===== config.mk =====
export PLATFORM = asap7
export DESIGN_NAME = memory
export DESIGN_NICKNAME = d
export VERILOG_FILES = /design/src/rtl/memory_pkg.sv /design/src/rtl/memory_array.sv /design/src/rtl/memory.sv
export SDC_FILE = /design/constraint.sdc
export NUM_CORES = 2
export LEC_CHECK = 0
export ABC_AREA = 1
export BUFFER_PORTS_ARGS = -buffer_cell BUFx2_ASAP7_75t_R
export CORE_MARGIN = 1.5
export CORE_UTILIZATION = 55
export CORNER = TC
export CTS_CLUSTER_SIZE = 28
export DETAILED_ROUTE_END_ITERATION = 10
export PLACE_DENSITY = 0.78
export RECOVER_POWER = 100
export SLEW_MARGIN = 20
export SYNTH_ARGS = -nofsm -noshare
export SYNTH_HDL_FRONTEND = slang
export SYNTH_SLANG_ARGS = --single-unit

===== constraint.sdc =====
# times in ps, capacitances in fF
create_clock -name clock -period 260 [get_ports clock]
set_clock_uncertainty 20 [all_clocks]
set_input_delay 13 -clock clock [delete_from_list [all_inputs] [get_ports clock]]
set_output_delay 13 -clock clock [all_outputs]
set_load 0.5 [all_outputs]

===== src/rtl/memory_pkg.sv =====
// rtl/memory_pkg.sv - shared widths, depth and word/address types for the RAM
package memory_pkg;

  localparam int ADDR_WIDTH = 8;
  localparam int DATA_WIDTH = 8;
  localparam int DEPTH      = 2 ** ADDR_WIDTH;

  typedef logic [ADDR_WIDTH-1:0] addr_t;
  typedef logic [DATA_WIDTH-1:0] data_t;

endpackage


===== src/rtl/memory_array.sv =====
// rtl/memory_array.sv - storage array with write port, whole-array clear and async read tap
module memory_array
  import memory_pkg::*;
#(
  parameter int AW = ADDR_WIDTH,
  parameter int DW = DATA_WIDTH
) (
  input  logic          clock,
  input  logic          reset,
  input  logic          wr_en,
  input  logic [AW-1:0] address,
  input  logic [DW-1:0] data_in,
  output logic [DW-1:0] rd_data
);

  localparam int WORDS = 2 ** AW;

  logic [DW-1:0] mem [WORDS];

  // Reset clears every word and wins over a simultaneous write; otherwise store on request
  always_ff @(posedge clock) begin
    if (reset) begin
      for (int i = 0; i < WORDS; i++) begin
        mem[i] <= '0;
      end
    end else if (wr_en) begin
      mem[address] <= data_in;
    end
  end

  // Read tap is combinational; the top registers it only on read cycles
  assign rd_data = mem[address];

endmodule


===== src/rtl/memory.sv =====
// rtl/memory.sv - single-port synchronous RAM with registered read data
module memory
  import memory_pkg::*;
#(
  parameter int AW = ADDR_WIDTH,
  parameter int DW = DATA_WIDTH
) (
  input  logic          clock,
  input  logic          reset,
  input  logic          enable,
  input  logic          write,
  input  logic [AW-1:0] address,
  input  logic [DW-1:0] data_in,
  output logic [DW-1:0] data_out
);

  logic          wr_en;
  logic          rd_en;
  logic [DW-1:0] rd_data;

  assign wr_en = enable & write;
  assign rd_en = enable & ~write;

  memory_array #(
    .AW (AW),
    .DW (DW)
  ) u_array (
    .clock   (clock),
    .reset   (reset),
    .wr_en   (wr_en),
    .address (address),
    .data_in (data_in),
    .rd_data (rd_data)
  );

  // Output register: cleared by reset, loaded only on read cycles, held on writes and idle
  always_ff @(posedge clock) begin
    if (reset) begin
      data_out <= '0;
    end else if (rd_en) begin
      data_out <= rd_data;
    end
  end

endmodule


; After elaboration in Yosys (flattened, before gate mapping)
; Memory sizes are Yosys's and may differ from the RTL's. A register that Yosys moved wholly into a read port is not among the register bits.
; Cells that the tools add are included.
; Widths: inputs -> output; s select.
[op_classes]
multipliers = 0
add_sub_neg = 0
n_shift = 0
order_cmp = 0
eq_ne = 0
bitwise = 3
n_div = 0
mux = 8
reduce_logical = 1
[op_table]
columns = cell, count
row1 = $mux 8, 2
row2 = $reduce_or 8->1, 1
row3 = $mux 1, 6
row4 = $and 1x1->1, 2
row5 = $not 1->1, 1
[totals]
latch_bits = 0
n_memories = 1
register_bits = 0
out_inout_bits = 8
rom_bits = 0
ram_bits = 2048
[mem_list]
columns = name, words, width, read_ports, rd_clocked_by_memory_dff, wr, line
row1 = u_array.mem, 256, 8, 1, 1, 256, memory_array.sv:18  ; logic [DW-1:0] mem [WORDS];

; Logic depth before layout (Yosys ltp)
[logic_depth]
depth_word = 6
depth_mapped = 14
ltp_nobuf = 10

; Modules after synthesis
; Synthesis repeated with hierarchy kept, for this count alone.
[hier_totals]
cells_unflattened = 11761
hier_area_um2 = 1467.550
[by_module_without_submodules]
columns = mod, n_inst, area_per_inst_um2, cells_per_inst, seq_area_each_um2
row1 = memory_array, 1, 1460.858, 11715, 597.197
row2 = memory, 1, 6.692, 46, 2.333

; Least setup slack after synthesis
; OpenSTA, ideal clock, no wires.
[synth_timing]
kind = input port to flip-flop
start = input port address[1]
end = register data_out[5] (read register of u_array.mem)
setup_time_ps = 20.6
arrival_time_ps = 238.2
path_buffers = 3
setup_slack_ps = -18.8
stages = 13
path_cell_list = BUFx6f INVx4 NOR2x2 BUFx4f BUFx2 AOI22x1 AOI21x1 NOR2x1 AOI21x1 OAI21x1 NAND2x1 NOR2x1 AOI21x1
[synth_rtl]
columns = element, line
row1 = "start, declared", memory.sv:12  ; input logic [AW-1:0] address,
row2 = "end, declared", memory.sv:14  ; output logic [DW-1:0] data_out

==> impl_results.md <==
- Max_cap viols: 0
- Synthesized net count: 10,600
- Final period util: 1.20
- P per Cell Area: 12,500 nW/µm²
- Total Power: 18,700 µW
- Critical path type: in2reg
- Chip Height: 53.2 µm
- WL final: 35,600 µm
- CTS clk-pin slew, worst paths: 24 ps
- Vias in the first global route: 90,500
- RSZ-0062 raised after global routing: true
- Yosys cell types: 27
- Clock Sinks: 2,056
- Drt wl/cell: 3.13 µm
- Slew @ Worst Pin: 226 ps
- Worst Setup End Kind: register
- Vias per inst: 9.32
- Final WS setup: -52.4 ps
- All-Layer GR Usage: 0.142
- Final setup fails: 1,928
- Post-Syn Area: 1380 µm²
- Area of the core: 2500 µm²
- Main synth FF type: DFFHQNx1
- Io pins: 28
- Final hold violations: 0
- Lkg Pwr: 1.39 µW
- Fin crit period: 312 ps
- Worst EP arrival: 384 ps
- Critical path data required time: 331 ps
- # DRC: 0
- CTS tree: built
- # H-tree levels: 3
- Max transition margin: 0.294
- Grt total ovfl: 0
- Dpl ws: -147 ps
- Total Nets Final: 10,700
- RePlAce Congestion: 0.621
- DR vias: 106,000
- Clock Path Buffers: 3
- Setup_tns: -37,293 ps
- Die width: 53.2 µm
- Share of cells above drive strength 1: 0.125
- Starting density of the core: 0.553
- Sequential fraction of the synthesis area: 0.433
- Worst-skew pair later-pin latency: 111 ps
- Syn Area/Cell: 0.131 µm²
- Hold Crit Class: in2reg
- Cts bufs inserted: 102
- Standard-cell rows: 185
- Root buf cell: BUFx16f
- Post-DRT Antenna Nets: 0
- Detailed Place HPWL: 24,400 µm
- # diodes: 0
- DRT iter0 DRCs: 3,533
- Maximum vdd drop: 7360 µV
- Port Buffers: 27
- CP Launch Type: primary input
- YS warnings: 1
- Final max-slew violation count: 0
- Outcome: finished, violations left
- First drt pass iteration count: 8
- Violated checks: setup timing
- Crit path max fanout: 16
- Die ar.: 2830 µm²
- Cells after synthesis: 10,600
- Flops & latches, synth: 2,056
- Layout overhead on the synthesized area: 8.00%
- Largest net degree at the start of global routing: 66
- First-pass GRT wire length: 51,600 µm
- Highest Clock Rate: 3200 MHz
- Ys async rst share: 0
-- area by class of cell --
type                       instances  area [µm²]
timing repair buffer            1119         127
fill                           11000        1010
sequential                      2056         600
clock inverter                    32        3.57
clock buffer                     156        53.9
tap                              557        16.2
inverter                        2078        91.4
multi-input combinational       5365         603
-- logic make-up (layout without fill, tap and decap cells) --
logic type	after synthesis	in the layout	synth area share
simple gates	1348	1349	0.0859
compound gates	4016	4016	0.349
buf+inv	3179	3385	0.132
flops	2056	2056	0.433
-- metrics by stage --
step | hold WS (ps) | cell area [µm²] | utilization | cells
2_1_floorplan | 30.1 | 1390 | - | 10600
3_3_place_gp | 41.8 | 1420 | 0.566 | 11000
3_5_place_dp | 42.1 | 1420 | 0.566 | 11000
4_1_cts | 0.821 | 1480 | 0.591 | 11300
5_1_grt | 6.75 | 1500 | 0.597 | 11400
6_report | 9.67 | 1500 | 0.597 | 11400
-- placed cells by master, fill, tap and decap left out, types with 14 or more instances in the layout --
cell and instances:
NAND2x1 27, INVx3 14, BUFx3 639, BUFx24 107, INVx1 2063, AOI22x1 528
DFFHQNx1 2056, AOI21x1 921, BUFx10 40, BUFx2 107, AO32x1 2048, BUFx4f 25
NOR2x1 1276, BUFx12f 48, BUFx6f 288, OAI21x1 490
-- critical path, cell delays in order --
cell and delay (ps):
BUFx12f 14, INVx4 16, BUFx2 35, NOR2x2 25, BUFx2 56, BUFx2 44
AND3x1 35, BUFx6f 27, BUFx6f 26, AOI21x1 27, AO32x1 48
-- final timing paths --
kind	from	to	slack (ps)	cells past startpoint
setup / recovery	address[0]	u_array.mem[213][1]	-52	11
hold / removal	data_in[1]	u_array.mem[155][1]	10	6
setup reg to reg	u_array.mem[186][0]	data_out[0]	-46	10
hold reg to reg	u_array.mem[21][7]	u_array.mem[21][7]	42	2
-- synthesized netlist by cell type, types with 27 or more instances --
cell	number	area, µm²
INVx1	2071	90.6
DFFHQNx1	2056	600
AO32x1	2048	239
NOR2x1	1276	112
AOI21x1	921	107
BUFx2	775	56.5
AOI22x1	528	77.0
OAI21x1	490	57.2
BUFx3	181	15.8
BUFx6f	40	5.83
BUFx4f	33	3.85
BUFx4	32	3.27
BUFx5	31	3.62
NAND2x1	27	2.36
-- power breakdown --
group          internal, µW  leakage (µW)  switching, µW
registers              9370         0.449           5.31
logic                   369         0.849            977
clock network          4680        0.0903           3340
-- state kept, by name, indices dropped and copies added (netlist names) --
name         count
data_out         8
u_array.mem   2048
-- timing repair --
action | in CTS | in global routing
endpoints found under the hold margin | 1965 | 0
resized for setup | 6 | 136
pin swaps | 29 | 96
setup buffers | 0 | 90
hold buffers | 56 | 0
endpoints found under the setup margin | 10 | 381
gates cloned | 0 | 20
-- routing by layer --
metal	part of all wire	wire (µm)	global-route usage
M3	0.50	17900	0.302
M4	0.17	6040	0.0348
M5	0.029	1030	0.0281
M2	0.30	10600	0.324
M6	0.00076	27	0.0000868
M7	0	0	0.0000582
Note: power is estimated with default switching activity, not from simulation.
